==> config.mk <==
export PLATFORM = asap7
export DESIGN_NAME = imem_loader
export DESIGN_NICKNAME = d
export VERILOG_FILES = /design/src/rtl/imem_loader.sv
export SDC_FILE = /design/constraint.sdc
export NUM_CORES = 1
export LEC_CHECK = 0
export BUFFER_PORTS_ARGS = -buffer_cell BUFx2_ASAP7_75t_R
export CORE_UTILIZATION = 62
export CORNER = BC
export CTS_BUF_LIST = BUFx8_ASAP7_75t_R
export DETAILED_ROUTE_END_ITERATION = 12
export MAX_ROUTING_LAYER = M5
export PLACE_DENSITY = 0.84
export SYNTH_ARGS = -nofsm -noshare
export SYNTH_HDL_FRONTEND = slang
export SYNTH_SLANG_ARGS = --single-unit
export TNS_END_PERCENT = 1
==> constraint.sdc <==
# times in ps, capacitances in fF
create_clock -name clk -period 380 [get_ports clk]
set_clock_uncertainty 10 [all_clocks]
set_input_delay 76 -clock clk [delete_from_list [all_inputs] [get_ports clk]]
set_output_delay 76 -clock clk [all_outputs]
set_load 2 [all_outputs]
==> src/rtl/imem_loader.sv <==
// imem_loader: turns a host byte stream (4-byte LE word count, then LE words)
// into consecutive instruction-memory writes and keeps the CPU in reset
// until the whole image is in place.
module imem_loader #(
   parameter int MEM_SIZE = 8192,
   parameter int ADDR_W   = 13
) (
   input  logic              clk,
   input  logic              rst,
   input  logic              start_i,
   input  logic [7:0]        rx_data_i,
   input  logic              rx_valid_i,
   output logic              rx_ready_o,
   output logic              mem_we_o,
   output logic [ADDR_W-1:0] mem_waddr_o,
   output logic [31:0]       mem_wdata_o,
   output logic              cpu_hold_o,
   output logic              busy_o,
   output logic              done_o,
   output logic              overflow_err_o
);

   typedef enum logic [2:0] {
      S_IDLE  = 3'd0,
      S_HDR   = 3'd1,
      S_DATA  = 3'd2,
      S_WRITE = 3'd3,
      S_DONE  = 3'd4
   } state_t;

   // Word index is compared on all 32 bits so an oversized image is caught
   // even once the low address bits have wrapped.
   localparam logic [31:0] MEM_LIMIT = 32'(MEM_SIZE);

   state_t              state_q;
   logic [1:0]          bcnt_q;
   logic [31:0]         widx_q;
   logic [31:0]         n_q;
   logic [23:0]         asm_q;     // first three bytes of the word in flight
   logic                rx_ready_q;
   logic                mem_we_q;
   logic [ADDR_W-1:0]   mem_waddr_q;
   logic [31:0]         mem_wdata_q;
   logic                cpu_hold_q;
   logic                busy_q;
   logic                done_q;
   logic                ovf_q;

   logic                accept;
   logic [31:0]         n_d;
   logic [31:0]         word_d;
   logic [31:0]         widx_d;

   // A byte moves only while we advertise ready; new bytes enter at the top
   // so after four shifts the first byte sits in bits [7:0].
   assign accept = rx_valid_i && rx_ready_q;
   assign n_d    = {rx_data_i, n_q[31:8]};
   assign word_d = {rx_data_i, asm_q};
   assign widx_d = widx_q + 32'd1;

   // Loader FSM; every output is registered alongside the state it belongs to.
   always_ff @(posedge clk) begin
      if (rst) begin
         state_q     <= S_IDLE;
         bcnt_q      <= 2'd0;
         widx_q      <= 32'd0;
         n_q         <= 32'd0;
         asm_q       <= 24'd0;
         rx_ready_q  <= 1'b0;
         mem_we_q    <= 1'b0;
         mem_waddr_q <= '0;
         mem_wdata_q <= 32'd0;
         cpu_hold_q  <= 1'b1;
         busy_q      <= 1'b0;
         done_q      <= 1'b0;
         ovf_q       <= 1'b0;
      end else begin
         mem_we_q <= 1'b0;
         case (state_q)
            S_IDLE, S_DONE: begin
               if (start_i) begin
                  state_q    <= S_HDR;
                  bcnt_q     <= 2'd0;
                  widx_q     <= 32'd0;
                  ovf_q      <= 1'b0;
                  rx_ready_q <= 1'b1;
                  cpu_hold_q <= 1'b1;
                  busy_q     <= 1'b1;
                  done_q     <= 1'b0;
               end
            end
            S_HDR: begin
               if (accept) begin
                  n_q    <= n_d;
                  bcnt_q <= bcnt_q + 2'd1;
                  if (bcnt_q == 2'd3) begin
                     if (n_d == 32'd0) begin
                        state_q    <= S_DONE;
                        rx_ready_q <= 1'b0;
                        cpu_hold_q <= 1'b0;
                        busy_q     <= 1'b0;
                        done_q     <= 1'b1;
                     end else begin
                        state_q <= S_DATA;
                     end
                  end
               end
            end
            S_DATA: begin
               if (accept) begin
                  asm_q  <= word_d[31:8];
                  bcnt_q <= bcnt_q + 2'd1;
                  if (bcnt_q == 2'd3) begin
                     // Strobe is set here so it is high for the WRITE cycle.
                     state_q    <= S_WRITE;
                     rx_ready_q <= 1'b0;
                     if (widx_q < MEM_LIMIT) begin
                        mem_we_q    <= 1'b1;
                        mem_waddr_q <= widx_q[ADDR_W-1:0];
                        mem_wdata_q <= word_d;
                     end else begin
                        ovf_q <= 1'b1;
                     end
                  end
               end
            end
            S_WRITE: begin
               widx_q <= widx_d;
               if (widx_d == n_q) begin
                  state_q    <= S_DONE;
                  cpu_hold_q <= 1'b0;
                  busy_q     <= 1'b0;
                  done_q     <= 1'b1;
               end else begin
                  state_q    <= S_DATA;
                  rx_ready_q <= 1'b1;
               end
            end
            default: begin
               state_q    <= S_IDLE;
               rx_ready_q <= 1'b0;
               cpu_hold_q <= 1'b1;
               busy_q     <= 1'b0;
               done_q     <= 1'b0;
            end
         endcase
      end
   end

   assign rx_ready_o     = rx_ready_q;
   assign mem_we_o       = mem_we_q;
   assign mem_waddr_o    = mem_waddr_q;
   assign mem_wdata_o    = mem_wdata_q;
   assign cpu_hold_o     = cpu_hold_q;
   assign busy_o         = busy_q;
   assign done_o         = done_q;
   assign overflow_err_o = ovf_q;

endmodule

==> asap7_excerpts/config.mk <==
# Some lines of asap7/config.mk
# The design's config.mk overrides what is set with ?=.
export DONT_USE_CELLS          = *x1p*_ASAP7* *xp*_ASAP7*
export DONT_USE_CELLS          += SDF* ICG*
export PLACE_DENSITY ?= 0.60
export MIN_ROUTING_LAYER       ?= M2
export MIN_CLK_ROUTING_LAYER   ?= M4
export MAX_ROUTING_LAYER       ?= M7
==> asap7_excerpts/tech.lef <==
# Some lines of asap7/lef/asap7_tech_1x_201209.lef
LAYER M2
  TYPE ROUTING ;
  DIRECTION HORIZONTAL ;
  WIDTH 0.018 ;
  PITCH 0.045 0.036 ;
END M2
LAYER M3
  TYPE ROUTING ;
  DIRECTION VERTICAL ;
  PITCH 0.036 ;
  WIDTH 0.018 ;
END M3
LAYER M4
  TYPE ROUTING ;
  DIRECTION HORIZONTAL ;
  PITCH 0.048 ;
  WIDTH 0.024 ;
END M4
LAYER M5
  TYPE ROUTING ;
  DIRECTION VERTICAL ;
  PITCH 0.048 ;
  WIDTH 0.024 ;
END M5
LAYER M6
  TYPE ROUTING ;
  DIRECTION HORIZONTAL ;
  PITCH 0.064 ;
  WIDTH 0.032 ;
END M6
LAYER M7
  TYPE ROUTING ;
  DIRECTION VERTICAL ;
  PITCH 0.064 ;
  WIDTH 0.032 ;
  TYPE ROUTING ;
  DIRECTION VERTICAL ;
END M7
# Some lines of asap7/lef/asap7sc7p5t_28_R_1x_220121a.lef
SITE asap7sc7p5t
  CLASS CORE ;
  SIZE 0.054 BY 0.270 ;
END asap7sc7p5t
==> asap7_excerpts/setRC.tcl <==
# Some lines of asap7/setRC.tcl
# kohm/um and fF/um, for estimates until the routed wires are extracted.
set_layer_rc -layer M2 -resistance 4.62311E-02 -capacitance 1.84542E-01
set_layer_rc -layer M3 -resistance 3.63251E-02 -capacitance 1.53955E-01
set_layer_rc -layer M4 -resistance 2.03083E-02 -capacitance 1.89434E-01
set_layer_rc -layer M5 -resistance 1.93005E-02 -capacitance 1.71593E-01
set_layer_rc -layer M6 -resistance 1.18619E-02 -capacitance 1.76146E-01
set_layer_rc -layer M7 -resistance 1.25311E-02 -capacitance 1.47030E-01
set_wire_rc -signal -resistance 3.23151E-02 -capacitance 1.73323E-01
set_wire_rc -clock -resistance 5.13971E-02 -capacitance 1.44549E-01
==> asap7_excerpts/cells.lib <==
/* Excerpt of the cell library that the flow read, with its values unchanged. Cells: for some kinds
   of gate, the type with the most instances after synthesis (run 1). Some cells of the worst setup
   path after layout (run 1) are included. Some of that path's arcs have their delay table, with
   only the index points near the path's slews and loads. The other tables are samples, cut to their
   first index points. All files have the units and conditions of the first. Other cells, attributes
   and tables are omitted. */
/* asap7/lib/NLDM/asap7sc7p5t_INVBUF_RVT_FF_nldm_220122.lib.gz */
library (asap7sc7p5t_INVBUF_RVT_FF_nldm_211120) {
  delay_model : table_lookup;
  capacitive_load_unit (1,ff);
  leakage_power_unit : "1pW";
  time_unit : "1ps";
  voltage_unit : "1V";
  nom_temperature : 0;
  nom_voltage : 0.77;
  operating_conditions (PVT_0P77V_0C) {
    process : 1;
    temperature : 0;
    voltage : 0.77;
  }
  lu_table_template (delay_template_7x7_x1) {
    variable_1 : input_net_transition;
    variable_2 : total_output_net_capacitance;
  }
  cell (BUFx3_ASAP7_75t_R) {
    area : 0.08748;
    pin (Y) {
      direction : output;
      function : "A";
      max_capacitance : 92.16;
      timing () {
        related_pin : "A";
        timing_sense : positive_unate;
        timing_type : combinational;
        cell_fall (delay_template_7x7_x1) {
          index_1 ("20, 40, 80");
          index_2 ("2.88, 5.76, 11.52");
          values ( \
            "18.4813, 21.196, 26.0084", \
            "23.1935, 26.0286, 30.9357", \
            "29.7985, 32.795, 37.8172" \
          );
        }
      }
    }
    pin (A) {
      direction : input;
      capacitance : 0.693513;
      rise_capacitance : 0.693366;
      fall_capacitance : 0.693513;
    }
  }
  cell (INVx1_ASAP7_75t_R) {
    area : 0.04374;
    leakage_power () {
      value : 32.6162;
    }
    pin (Y) {
      direction : output;
      function : "!A";
      max_capacitance : 46.08;
    }
    pin (A) {
      direction : input;
      capacitance : 0.683716;
      rise_capacitance : 0.683678;
      fall_capacitance : 0.683716;
    }
  }
}
/* asap7/lib/NLDM/asap7sc7p5t_OA_RVT_FF_nldm_211120.lib.gz */
library (asap7sc7p5t_OA_RVT_FF_nldm_211120) {
  lu_table_template (delay_template_7x7_x1) {
    variable_1 : input_net_transition;
    variable_2 : total_output_net_capacitance;
  }
  cell (OA211x2_ASAP7_75t_R) {
    area : 0.11664;
    leakage_power () {
      value : 109.87;
    }
    pin (Y) {
      direction : output;
      function : "(A1 * B * C) + (A2 * B * C)";
      max_capacitance : 92.16;
      timing () {
        related_pin : "A2";
        timing_sense : positive_unate;
        timing_type : combinational;
        cell_fall (delay_template_7x7_x1) {
          index_1 ("20, 40");
          index_2 ("1.44, 2.88, 5.76");
          values ( \
            "26.6167, 29.4031, 33.9049", \
            "32.2548, 35.0184, 39.5436" \
          );
        }
      }
    }
    pin (A1) {
      direction : input;
      capacitance : 0.541166;
      rise_capacitance : 0.536639;
      fall_capacitance : 0.541166;
    }
    pin (A2) {
      direction : input;
      capacitance : 0.570419;
      rise_capacitance : 0.570067;
      fall_capacitance : 0.570419;
    }
    pin (B) {
      direction : input;
      capacitance : 0.437017;
      rise_capacitance : 0.437017;
      fall_capacitance : 0.430291;
    }
    pin (C) {
      direction : input;
      capacitance : 0.447261;
      rise_capacitance : 0.447261;
      fall_capacitance : 0.439142;
    }
  }
}
/* asap7/lib/NLDM/asap7sc7p5t_SIMPLE_RVT_FF_nldm_211120.lib.gz */
library (asap7sc7p5t_SIMPLE_RVT_FF_nldm_250407) {
  lu_table_template (delay_template_7x7) {
    variable_1 : input_net_transition;
    variable_2 : total_output_net_capacitance;
  }
  cell (AND3x1_ASAP7_75t_R) {
    area : 0.08748;
    pin (Y) {
      direction : output;
      function : "(A * B * C)";
      max_capacitance : 46.08;
      timing () {
        related_pin : "C";
        timing_sense : positive_unate;
        timing_type : combinational;
        cell_fall (delay_template_7x7) {
          index_1 ("10, 20, 40, 80");
          index_2 ("0.72, 1.44, 2.88");
          values ( \
            "13.1027, 15.0537, 18.5917", \
            "15.9746, 17.9579, 21.5274", \
            "20.0091, 22.0642, 25.6933", \
            "25.5281, 27.711, 31.4229" \
          );
        }
      }
    }
    pin (A) {
      direction : input;
      capacitance : 0.653322;
      rise_capacitance : 0.652422;
      fall_capacitance : 0.653322;
    }
    pin (B) {
      direction : input;
      capacitance : 0.612447;
      rise_capacitance : 0.612447;
      fall_capacitance : 0.601276;
    }
    pin (C) {
      direction : input;
      capacitance : 0.645417;
      rise_capacitance : 0.645417;
      fall_capacitance : 0.633478;
    }
  }
  cell (OR2x2_ASAP7_75t_R) {
    area : 0.08748;
    pin (Y) {
      direction : output;
      function : "(A) + (B)";
      max_capacitance : 92.16;
      timing () {
        related_pin : "A";
        timing_sense : positive_unate;
        timing_type : combinational;
        cell_fall (delay_template_7x7) {
          index_1 ("5, 10, 20, 40");
          index_2 ("5.76, 11.52");
          values ( \
            "23.1727, 30.3887", \
            "24.362, 31.584", \
            "26.5933, 33.8285", \
            "30.2268, 37.5396" \
          );
        }
      }
    }
    pin (A) {
      direction : input;
      capacitance : 0.574119;
      rise_capacitance : 0.561511;
      fall_capacitance : 0.574119;
    }
    pin (B) {
      direction : input;
      capacitance : 0.572042;
      rise_capacitance : 0.572042;
      fall_capacitance : 0.571471;
    }
  }
  cell (OR4x1_ASAP7_75t_R) {
    area : 0.10206;
    pin (Y) {
      direction : output;
      function : "(A) + (B) + (C) + (D)";
      max_capacitance : 46.08;
      timing () {
        related_pin : "C";
        timing_sense : positive_unate;
        timing_type : combinational;
        cell_fall (delay_template_7x7) {
          index_1 ("5, 10, 20, 40");
          index_2 ("0.72, 1.44, 2.88, 5.76");
          values ( \
            "25.011, 27.8934, 32.5978, 40.5182", \
            "25.9044, 28.7735, 33.4832, 41.4054", \
            "27.6714, 30.5369, 35.2469, 43.1719", \
            "30.6466, 33.6204, 38.3894, 46.3987" \
          );
        }
      }
    }
    pin (A) {
      direction : input;
      capacitance : 0.65693;
      rise_capacitance : 0.65693;
      fall_capacitance : 0.65538;
    }
    pin (B) {
      direction : input;
      capacitance : 0.613645;
      rise_capacitance : 0.602144;
      fall_capacitance : 0.613645;
    }
    pin (C) {
      direction : input;
      capacitance : 0.612334;
      rise_capacitance : 0.599666;
      fall_capacitance : 0.612334;
    }
    pin (D) {
      direction : input;
      capacitance : 0.630443;
      rise_capacitance : 0.61667;
      fall_capacitance : 0.630443;
    }
  }
  cell (OR5x1_ASAP7_75t_R) {
    area : 0.11664;
    pin (Y) {
      direction : output;
      function : "(A) + (B) + (C) + (D) + (E)";
      max_capacitance : 46.08;
      timing () {
        related_pin : "A";
        timing_sense : positive_unate;
        timing_type : combinational;
        cell_fall (delay_template_7x7) {
          index_1 ("10, 20");
          index_2 ("2.88, 5.76");
          values ( \
            "34.1527, 42.6577", \
            "36.6507, 45.1517" \
          );
        }
      }
    }
    pin (A) {
      direction : input;
      capacitance : 0.56734;
      rise_capacitance : 0.56734;
      fall_capacitance : 0.565436;
    }
    pin (B) {
      direction : input;
      capacitance : 0.522478;
      rise_capacitance : 0.511084;
      fall_capacitance : 0.522478;
    }
    pin (C) {
      direction : input;
      capacitance : 0.520474;
      rise_capacitance : 0.508527;
      fall_capacitance : 0.520474;
    }
    pin (D) {
      direction : input;
      capacitance : 0.52088;
      rise_capacitance : 0.508005;
      fall_capacitance : 0.52088;
    }
    pin (E) {
      direction : input;
      capacitance : 0.561649;
      rise_capacitance : 0.547954;
      fall_capacitance : 0.561649;
    }
  }
}
/* asap7/lib/NLDM/asap7sc7p5t_SEQ_RVT_FF_nldm_220123.lib */
library (asap7sc7p5t_SEQ_RVT_FF_nldm_220123) {
  lu_table_template (delay_template_7x7) {
    variable_1 : input_net_transition;
    variable_2 : total_output_net_capacitance;
  }
  power_lut_template (passive_power_template_7x1) {
    variable_1 : input_transition_time;
  }
  cell (DFFHQNx1_ASAP7_75t_R) {
    area : 0.2916;
    leakage_power () {
      value : 150.698;
    }
    pin (QN) {
      direction : output;
      function : "IQN";
      max_capacitance : 46.08;
      timing () {
        related_pin : "CLK";
        timing_sense : non_unate;
        timing_type : rising_edge;
        cell_fall (delay_template_7x7) {
          index_1 ("10, 20, 40");
          index_2 ("0.72, 1.44, 2.88");
          values ( \
            "33.746, 37.3171, 43.095", \
            "36.461, 40.0331, 45.8049", \
            "40.3932, 43.9543, 49.7248" \
          );
        }
      }
    }
    pin (CLK) {
      direction : input;
      capacitance : 0.52201;
      rise_capacitance : 0.517449;
      fall_capacitance : 0.52201;
      internal_power () {
        when : "(!D * !QN)";
        fall_power (passive_power_template_7x1) {
          index_1 ("5, 10, 20");
          values ( \
            "0.729938, 0.724046, 0.718802" \
          );
        }
      }
    }
    pin (D) {
      direction : input;
      capacitance : 0.62135;
      rise_capacitance : 0.62135;
      fall_capacitance : 0.619256;
    }
    ff (IQN,IQNN) {
      clocked_on : "CLK";
      next_state : "!D";
    }
  }
}
# --- The excerpt's cells in the synthesized netlist (run 1) ---
synth_cells_by_type:
  columns: ["cell", "count", "area_um2"]
  rows:
  - ["DFFHQNx1", 144, 41.990]
  - ["INVx1", 134, 5.861]
  - ["OA211x2", 109, 12.714]
  - ["OR4x1", 23, 2.347]
  - ["AND3x1", 21, 1.837]
  - ["OR2x2", 21, 1.837]
  - ["OR5x1", 8, 0.933]
  - ["BUFx3", 7, 0.612]
  - ["types not in the excerpt (26)", 400, 39.701]
  - ["all cells", 867, 107.834]

# --- Worst setup path after layout (run 1), arc by arc ---
# Extracted parasitics: loads include the wires, and delays are computed at the effective capacitance, not at the whole load.
layout_path_start:
  path_kind: "reg2reg"
  launch_clk_at_ps: 49.1
layout_path_arcs:
  columns: ["cell", "arc", "edges", "input_wire_delay_ps", "input_transition_ps", "fanout", "load_fF", "arc_delay_ps", "t_out_ps"]
  rows:
  - ["DFFHQNx1", "CLK to QN", "rise to fall", 0.0, 16.6, 2, 1.41, 38.9, 88.0]
  - ["OR5x1", "E to Y", "fall to fall", 0.1, 17.1, 3, 2.75, 41.1, 129.2]
  - ["BUFx3", "A to Y", "fall to fall", 0.3, 22.5, 7, 6.10, 21.8, 151.3]
  - ["OR2x2", "A to Y", "fall to fall", 0.6, 14.3, 12, 10.30, 29.8, 181.7]
  - ["OR4x1", "C to Y", "fall to fall", 2.0, 33.1, 6, 5.27, 43.6, 227.4]
  - ["AND3x1", "C to Y", "fall to fall", 0.4, 34.0, 1, 0.80, 19.0, 246.8]
  - ["OR4x1", "C to Y", "fall to fall", 0.1, 7.1, 1, 0.60, 24.9, 271.8]
  - ["OR5x1", "C to Y", "fall to fall", 0.0, 9.1, 1, 0.74, 30.6, 302.4]
  - ["OR5x1", "A to Y", "fall to fall", 0.1, 11.2, 4, 5.06, 40.2, 342.6]
  - ["OA211x2", "A2 to Y", "fall to fall", 1.3, 35.8, 1, 1.15, 30.5, 374.4]
  - ["OA221x2", "A2 to Y", "fall to fall", 0.1, 10.3, 1, 0.72, 26.6, 401.2]
layout_path_end:
  arrival_ps: 401.2
  t_required_ps: 416.2
  path_slack_ps: 15.0

==> metrics.txt, run 1 <==
Worst Path Arrival 401 ps; Vias 7995; chip height approximately 15 µm; RePlAce Congestion around 0.69; share of synthesized area occupied by flip-flops and latches 38.9%; Reg2Reg Setup Slack around 15 ps; slowest library cell on the worst path OR4x1; number of placed I/O pins 63; Synthesized Nets 879; Slew Limit Fails 0; launching instance or port of the critical path widx_q[4]$_SDFFE_PP0P_; critical path startpoint category flop; worst path cell trace OR5x1 > BUFx3 > OR2x2 > OR4x1 > AND3x1 > OR4x1 > OR5x1 > OR5x1 > OA211x2 > OA221x2; setup TNS after final layout 0 ps; maximum number of pins on one net before global-route repair around 130; worst hold slack 37.9 ps; proportion of netlist area held by the largest area contributor 38.9%; cell at the root of the clock tree BUFx8; mean cell area of the mapped netlist about 0.12 µm²; count of max-cap constraint violations 0; vias in the first global route 7203; leading cell type by number of instances after synthesis DFFHQNx1; primary flip-flop cell chosen by synthesis mapping DFFHQNx1; largest fanout on the critical path 12; standard cell area after detailed placement 113 µm²; initial drt markers 303; total count of hold-check failures in the final report 0; post-route setup slack 15.0 ps; number of H-tree levels 4; fraction of layout cells with a size suffix above 1 37.1%; post-detail-place hpwl 1580 µm; top area cells in the synthesized netlist DFFHQNx1, OA211x2, AO21x1, INVx1, NAND2x1; clock tree from TritonCTS built; leftover overflow at the end of global routing 0; wire length the detailed router placed on M2 about 830 µm; Total GRT Usage 15.3%; Worst EP required ~420 ps; Max Fclk around 2.7 GHz; residual DRC count 0; critical path capture point type flop; global-route wire length before repair 3510 µm; Synth area leader DFFHQNx1; fraction of registers with async set or reset after synthesis 0%; placeable core area 170 µm²; count of yosys warnings during synthesis 1; minimum setup slack after placement 16.2 ps; number of buffers created by CTS 17; post-route total power 1.55 mW; count of TritonRoute iterations in the first routing pass 6; critical path type reg -> reg; cell area after synthesis between 100 and 150 µm²; post-detailed-routing wire length between 2000 and 2500 µm; FF+latch count, synth 144; routed length on M4 220 µm; clock latency on the worst-skew pair about 50 ps; cell occurring most often along the worst timing path OR5x1; final design area excluding fillers 119 µm²; area growth from synthesis to final layout 10.6%; CTS hold repair buffers 0; final layout net count between 900 and 1000; leading cell types by count after synthesis DFFHQNx1, INVx1, OA211x2; Period minus WS final 365 ps; starting utilization of the core area 63.4%; reg-to-reg startpoint widx_q[4]$_SDFFE_PP0P_; startpoint of the lowest-slack hold path rx_data_i[3]; number of setup violations in the final report 0; buffer levels on the longest clock path 2; width of the chip 15.2 µm; # placed instances 995; register clock-pin slew on the reported worst setup and hold paths 17 ps; Worst Hold Class in -> reg; Total Die Area 231 µm²; count of buffers from port buffering between 60 and 70; number of instances in the synthesized netlist 867; DR WL M3 1120 µm; unrepaired setup endpoints after global routing no; post-detailed-route count of antenna-violating nets 0; via count normalized by instance count 7.78; number of unique standard cell types used by synthesis 34; leakage power 85.2 nW; TritonCTS sink count 144; # rows 48; final period utilization 96.1%; buffer count from post-CTS setup fixing 0; post-cts gate resize count 0; final instance count without filler cells slightly above 1000; ratio of total power to cell area 13000 mW/mm²; final cell utilization of the core between 70% and 80%; slew at the pin with the worst max-slew slack 202 ps; worst rel slew slack 36.9%; worst supply voltage drop on vdd between 4000 and 5000 µV; wire per inst around 2.2 µm; status finished clean; antenna fix cells 0; Slowest Stage Delay on Critical Path 44 ps
## layout by cell type, fill, tap and decap left out, types with 2 or more instances in the layout
cell	Yosys	final
OR4x1	23	23
XNOR2x2	21	21
OAI21x1	9	9
INVx2	0	2
BUFx2	57	62
INVx6	0	2
INVx4	0	2
NOR3x1	4	4
DFFHQNx1	144	144
CKINVDCx5p33	0	5
AND2x2	18	18
AOI21x1	17	17
AO21x1	79	79
INVx8	0	3
OA211x2	109	109
AND5x1	6	6
OR5x1	8	8
NAND2x1	65	65
NOR2x1	22	22
OA21x2	31	31
OR2x2	21	21
OR3x1	26	26
AND4x1	13	13
AO32x1	6	6
NAND3x1	2	2
XOR2x2	10	10
AND3x1	21	21
OAI22x1	5	5
BUFx3	7	34
BUFx8	0	17
INVx1	134	133
## final cells by class
cell class                      count  area, µm²
Tap cell                           96       2.80
Multi-Input combinational cell    524       55.1
Inverter                          134       5.88
Clock inverter                     15       2.96
Sequential cell                   144       42.0
Clock buffer                       17       2.97
Timing Repair Buffer               97       7.64
Fill cell                         859       50.8
## flip-flops by register name (all words and copies together), names as in the netlist
name and count:
state_q 3, rx_ready_o 1, bcnt_q 2, widx_q 32, mem_we_o 1, asm_q 24, mem_wdata_o 32, mem_waddr_o 13
n_q 32, overflow_err_o 1, busy_o 1, cpu_hold_o 1, done_o 1
## cells by family after synthesis
family	after synthesis	synth area share (%)
AOI/OAI and AO/OA	262	26.3
xor gates and xnor gates	32	4.77
adders and majority gates	1	0.122
buffers and inverters	199	9.99
DFF	144	38.9
and+or+nand+nor	229	19.8
## worst max-delay path: cells and delay by family, from the launching register on
| kind | cells | cell delay, ps |
|---|---|---|
| AOI/OAI and AO/OA | 2 | 57 |
| buffers and inverters | 1 | 22 |
| DFF | 1 | 39 |
| and+or+nand+nor | 7 | 229 |
## path summary, 6_finish.rpt
| check | end | cells after the start |
|---|---|---|
| setup reg to reg | rx_ready_o$_SDFFE_PP0P_ | 10 |
| setup / recovery | rx_ready_o$_SDFFE_PP0P_ | 10 |
| hold reg to reg | busy_o$_SDFFE_PP0P_ | 2 |
| hold / removal | mem_wdata_o[27]$_SDFFE_PP0P_ | 2 |
## routing by layer
metal | part of all wire, % | global-route usage (%)
M2 | 37 | 27.2
M3 | 50 | 24.0
M4 | 9.9 | 2.76
M5 | 2.6 | 3.27
M6 | 0 | -
M7 | 0 | -
## report_power, final
group          switching, mW  internal (mW)
combinational          0.218          0.153
clock                  0.276          0.237
sequential            0.0355          0.630
total                  0.530           1.02
No activity file was read; power rests on OpenSTA's default activity.
==> run 2, diff against run 1 <==
==> constraint.sdc (replaced) <==
# times in ps, capacitances in fF
create_clock -name clk -period 390 [get_ports clk]
set_clock_uncertainty 10 [all_clocks]
set_input_delay 78 -clock clk [delete_from_list [all_inputs] [get_ports clk]]
set_output_delay 78 -clock clk [all_outputs]
set_load 2 [all_outputs]
==> run 2 against run 1 <==
Effect of this change:
- the run now ends with slew limit unresolved
- die area did not move
- global-route usage fell by 0.064 points
- maximum frequency fell by 1.2%
- first-iteration DRC count up 25%
- sequential share of layout area up 0.45 points
- clock power decreased by 4.7%
- via count grew 0.13%
- power fell by 3.3%
- sequential power decreased by 2%
- critical endpoint unchanged
- largest power group unchanged
==> metrics.txt, run 2 (same netlist as run 1, synthesis figures left out) <==
critical path startpoint category flop; wire per inst between 2 and 2.5 µm; CTS hold repair buffers 0; capture point of the worst reg-to-reg path rx_ready_o$_SDFFE_PP0P_; setup TNS after final layout 0 ps; number of placed I/O pins 63; number of H-tree levels 4; Max Fclk about 2.7 GHz; total count of hold-check failures in the final report 0; commonest non-fill, non-tap cell in the layout DFFHQNx1; buffer count from post-CTS setup fixing 0; Reg2Reg Setup Slack a little over 20 ps; Slew Limit Fails 51; worst hold slack around 38 ps; clock tree from TritonCTS built; largest fanout on the critical path 8; via count normalized by instance count 7.83; post-detail-place hpwl about 1600 µm; number of instances on the worst hold path 2; post-cts gate resize count 0; count of buffers from port buffering 62; Worst Hold Class reg -> reg; clock latency on the worst-skew pair just under 50 ps; TritonCTS sink count 144; starting utilization of the core area about 63%; placeable core area approximately 170 µm²; fraction of layout cells with a size suffix above 1 a little under two fifths; status complete, but fails checks; ratio of total power to cell area 12700 mW/mm²; maximum number of pins on one net before global-route repair between 100 and 150; commonest non-fill, non-tap cells in the layout DFFHQNx1, INVx1, OA211x2; RePlAce Congestion between 0.6 and 0.7; initial drt markers 378; leakage power 84.9 nW; # rows 48; post-detailed-route count of antenna-violating nets 0; Total Die Area 231 µm²; critical path type reg -> reg; worst rel slew slack -5.78%; cell at the root of the clock tree BUFx8; final period utilization 94.8%; leftover overflow at the end of global routing 0; chip height 15.2 µm; count of TritonRoute iterations in the first routing pass 4; slew at the pin with the worst max-slew slack about 340 ps; register clock-pin slew on the reported worst setup and hold paths 13 ps; Vias 8005; unrepaired setup endpoints after global routing no; Period minus WS final 370 ps; count of max-cap constraint violations 0; antenna fix cells 0; vias in the first global route between 7000 and 8000; residual DRC count 0; area growth from synthesis to final layout 9.23%; reg-to-reg startpoint widx_q[4]$_SDFFE_PP0P_; buffer levels on the longest clock path 2; worst supply voltage drop on vdd slightly below 4000 µV; Worst EP required 424 ps; R2R depth 10; endpoint of the worst hold path done_o$_SDFFE_PP0P_; Worst Path Arrival 404 ps; final layout net count just over 900; width of the chip 15.2 µm; critical path capture point type flop; Total GRT Usage 15.3%; startpoint of the lowest-slack hold path done_o$_SDFFE_PP0P_; post-route total power between 1 and 1.5 mW; global-route wire length before repair 3500 µm; number of buffers created by CTS 17; number of setup violations in the final report 0; post-detailed-routing wire length 2180 µm; failing checks slew limit
==> run 2: report_power, final <==
group	internal (mW)	switching, mW	total, mW	leakage, nW
clock network	0.259	0.230	0.489	3.93
logic	0.149	0.212	0.361	57.2
registers	0.615	0.0343	0.649	23.7
==> run 2: cell type report <==
cell class	instances	area (µm²)
inverters	134	5.88
clock buffers	21	3.67
fillers	873	52.3
well taps	96	2.80
clock inverters	11	0.977
repair buffers	93	7.41
multi-input cells	524	55.1
flip-flops and latches	144	42.0
==> run 2: worst max-delay path, stage by stage, from the launching register on <==
cell      delay [ps]
DFFHQNx1          45
OR5x1             41
OR4x1             41
BUFx3             27
NOR2x1            21
AO21x1            22
XNOR2x2           27
OR5x1             32
OR5x1             40
OA211x2           30
OA221x2           27
==> run 2: worst max-delay path by stage <==
stage	start	to	slack, ps
2_1_floorplan	widx_q[3]$_SDFFE_PP0P_	rx_ready_o$_SDFFE_PP0P_	39
3_3_place_gp	widx_q[4]$_SDFFE_PP0P_	rx_ready_o$_SDFFE_PP0P_	29
3_5_place_dp	widx_q[4]$_SDFFE_PP0P_	rx_ready_o$_SDFFE_PP0P_	23
4_1_cts	widx_q[4]$_SDFFE_PP0P_	rx_ready_o$_SDFFE_PP0P_	26
5_1_grt	widx_q[4]$_SDFFE_PP0P_	rx_ready_o$_SDFFE_PP0P_	13
6_report	widx_q[4]$_SDFFE_PP0P_	rx_ready_o$_SDFFE_PP0P_	20
==> run 2: metrics by stage <==
step,area [µm²],instances,setup WS [ps],utilization [%]
finish,118,1023,20.4,69.3
global placement,113,991,28.7,66.5
floorplan,108,867,39.5,-
CTS,118,1023,25.9,69.3
detailed placement,113,991,23.0,66.5
global route,118,1023,13.3,69.3
==> run 2: layer usage <==
metal | track usage [%] | routed length, µm
M2 | 26.5 | 781
M3 | 24.0 | 1100
M4 | 3.26 | 240
M5 | 3.30 | 58
M6 | - | 0
M7 | - | 0
==> run 3, diff against run 2 <==
--- a/config.mk
+++ b/config.mk
@@ -6,12 +6,13 @@
 export NUM_CORES = 1
 export LEC_CHECK = 0
 export BUFFER_PORTS_ARGS = -buffer_cell BUFx2_ASAP7_75t_R
-export CORE_UTILIZATION = 62
+export CORE_UTILIZATION = 56
 export CORNER = BC
 export CTS_BUF_LIST = BUFx8_ASAP7_75t_R
 export DETAILED_ROUTE_END_ITERATION = 12
 export MAX_ROUTING_LAYER = M5
-export PLACE_DENSITY = 0.84
+export PLACE_DENSITY = 0.8
+export SLEW_MARGIN = 20
 export SYNTH_ARGS = -nofsm -noshare
 export SYNTH_HDL_FRONTEND = slang
 export SYNTH_SLANG_ARGS = --single-unit
==> constraint.sdc (replaced) <==
# times in ps, capacitances in fF
create_clock -name clk -period 330 [get_ports clk]
set_clock_uncertainty 10 [all_clocks]
set_input_delay 66 -clock clk [delete_from_list [all_inputs] [get_ports clk]]
set_output_delay 66 -clock clk [all_outputs]
set_load 2 [all_outputs]
==> run 3 against run 2 <==
Effect of this change:
- the run ends with setup timing unresolved
- combinational power increased by 23%
- critical path depth unchanged
- hold slack got worse by 7.8 ps
- sequential power increased by 18%
- register-to-register slack got worse by 29 ps
- critical endpoint unchanged
- first-iteration DRC count decreased by 41%
- die area increased by 9.3%
- global-route usage decreased by 0.98 points
==> metrics.txt, run 3 (same netlist as run 1, synthesis figures left out) <==
worst path cell trace OR5x1 > OR4x1 > BUFx3 > OR3x1 > XNOR2x2 > OR5x1 > OR5x1 > OR5x1 > OA211x2 > OA221x2; buffer levels on the longest clock path 2; slew at the pin with the worst max-slew slack about 100 ps; DR WL M3 1080 µm; Total Die Area ~250 µm²; post-detailed-routing wire length 2210 µm; logic gate share of total power 24.9%; antenna fix cells 0; initial drt markers 222; count of TritonRoute iterations in the first routing pass 4; critical path startpoint category flop; Period minus WS final roughly 340 ps; count of max-cap constraint violations 0; switching power summed over all nets 0.597 mW; status complete, but fails checks; number of H-tree levels 4; slowest library cell on the worst path OR5x1; final period utilization 103%; cell occurring most often along the worst timing path OR5x1; # placed instances 1047; Vias between 7000 and 8000; failing checks setup timing; count of buffers from port buffering 62; ratio of total power to cell area 14500 mW/mm²; largest fanout on the critical path 4; RePlAce Congestion 0.678; commonest non-fill, non-tap cells in the layout DFFHQNx1, INVx1, OA211x2; TritonCTS sink count 144; final design area excluding fillers 123 µm²; leakage power 91.5 nW; Total GRT Usage around 14%; Worst Path Arrival 374 ps; post-route setup slack -8.65 ps; Worst EP required 365 ps; wire length the detailed router placed on M2 845 µm; maximum number of pins on one net before global-route repair 91; placeable core area 190 µm²; routed length on M4 218 µm; Max Fclk 2.95 GHz; worst supply voltage drop on vdd 4210 µV; sequential power share 43.1%; setup TNS after final layout -14.2 ps; number of setup violations in the final report 3; chip height 15.9 µm; commonest non-fill, non-tap cell in the layout DFFHQNx1; cell at the root of the clock tree BUFx8; wire per inst 2.05 µm; switching share of power 33.5%; clock power share 32.0%; critical path type reg -> reg; standard cell area after detailed placement around 120 µm²; post-detail-place hpwl ~1600 µm; Slew Limit Fails 0; width of the chip about 16 µm; total count of hold-check failures in the final report 0; leftover overflow at the end of global routing 0; number of placed I/O pins 63; clock tree from TritonCTS built; Slowest Stage Delay on Critical Path 39 ps; final layout net count 976; worst rel slew slack 67.7%; starting utilization of the core area 56.6%; # rows between 50 and 60; worst hold slack 30.5 ps; Int Power 1.18 mW; post-detailed-route count of antenna-violating nets 0; via count normalized by instance count roughly 7.4; number of buffers created by CTS 17; unrepaired setup endpoints after global routing yes; final instance count without filler cells ~1100; critical path capture point type flop; global-route wire length before repair 3550 µm; vias in the first global route approximately 7200; area growth from synthesis to final layout 14.1%; clock latency on the worst-skew pair 49 ps; residual DRC count 0; Worst Hold Class in -> reg; fraction of layout cells with a size suffix above 1 40.0%; register clock-pin slew on the reported worst setup and hold paths 14 ps
[run 3: cell count changes in the layout (fill, tap and decap cells not counted), sizes merged]
cell,change
CKINVDC,+4
BUF,+46
[run 3: final cells by class]
class	instances	area (µm²)
clock inverters	15	2.39
clock buffers	17	2.97
repair buffers	143	11.7
multi-input cells	524	55.1
well taps	102	2.97
inverters	134	5.88
flip-flops and latches	144	42.0
fillers	924	67.4
[run 3: worst max-delay path, delay by kind of cell, from the launching register on]
family          cells  cell delay, ps
compound gates      2              57
xor+xnor            1              21
buf+inv             1              20
flops               1              38
simple gates        6             187
[run 3: repair_timing]
item	in CTS	in global routing
gates resized for setup	0	0
pin swaps	1	0
endpoints found under the setup margin	3	5
setup buffers	0	0
hold buffers	0	0
[run 3: final timing paths]
kind	end	from	cells after the start	slack, ps
setup / recovery	rx_ready_o$_SDFFE_PP0P_	widx_q[4]$_SDFFE_PP0P_	10	-9
hold / removal	asm_q[21]$_SDFFE_PP0P_	rx_data_i[5]	2	30
setup reg to reg	rx_ready_o$_SDFFE_PP0P_	widx_q[4]$_SDFFE_PP0P_	10	-9
hold reg to reg	done_o$_SDFFE_PP0P_	done_o$_SDFFE_PP0P_	2	38
[run 3: stage by stage]
step	utilization [%]	total power [mW]	worst slack (ps)
4_1_cts	64.6	1.78	-7.18
5_1_grt	64.6	1.82	-17.0
6_report	64.6	1.78	-8.65
3_5_place_dp	61.8	1.23	-8.67
2_1_floorplan	-	1.17	-20.5
3_3_place_gp	61.8	1.22	-6.27
[run 3: routing by layer]
| metal | GRT usage [%] | vias to the layer above | share of wire [%] |
|---|---|---|---|
| M1 | - | 3168 | - |
| M2 | 25.6 | 4235 | 38 |
| M3 | 21.8 | 475 | 49 |
| M4 | 2.95 | 66 | 9.9 |
| M5 | 3.37 | 0 | 2.9 |
| M6 | - | 0 | 0 |
| M7 | - | - | 0 |
[run 3: power by group through the flow]
stage                     Sequential (mW)  Combinational [mW]  Clock, mW
after global routing                0.768               0.460      0.594
after floorplan                     0.779               0.396          0
after global placement              0.788               0.436          0
final                               0.766               0.444      0.570
after detailed placement            0.788               0.437          0
after CTS                           0.766               0.439      0.573
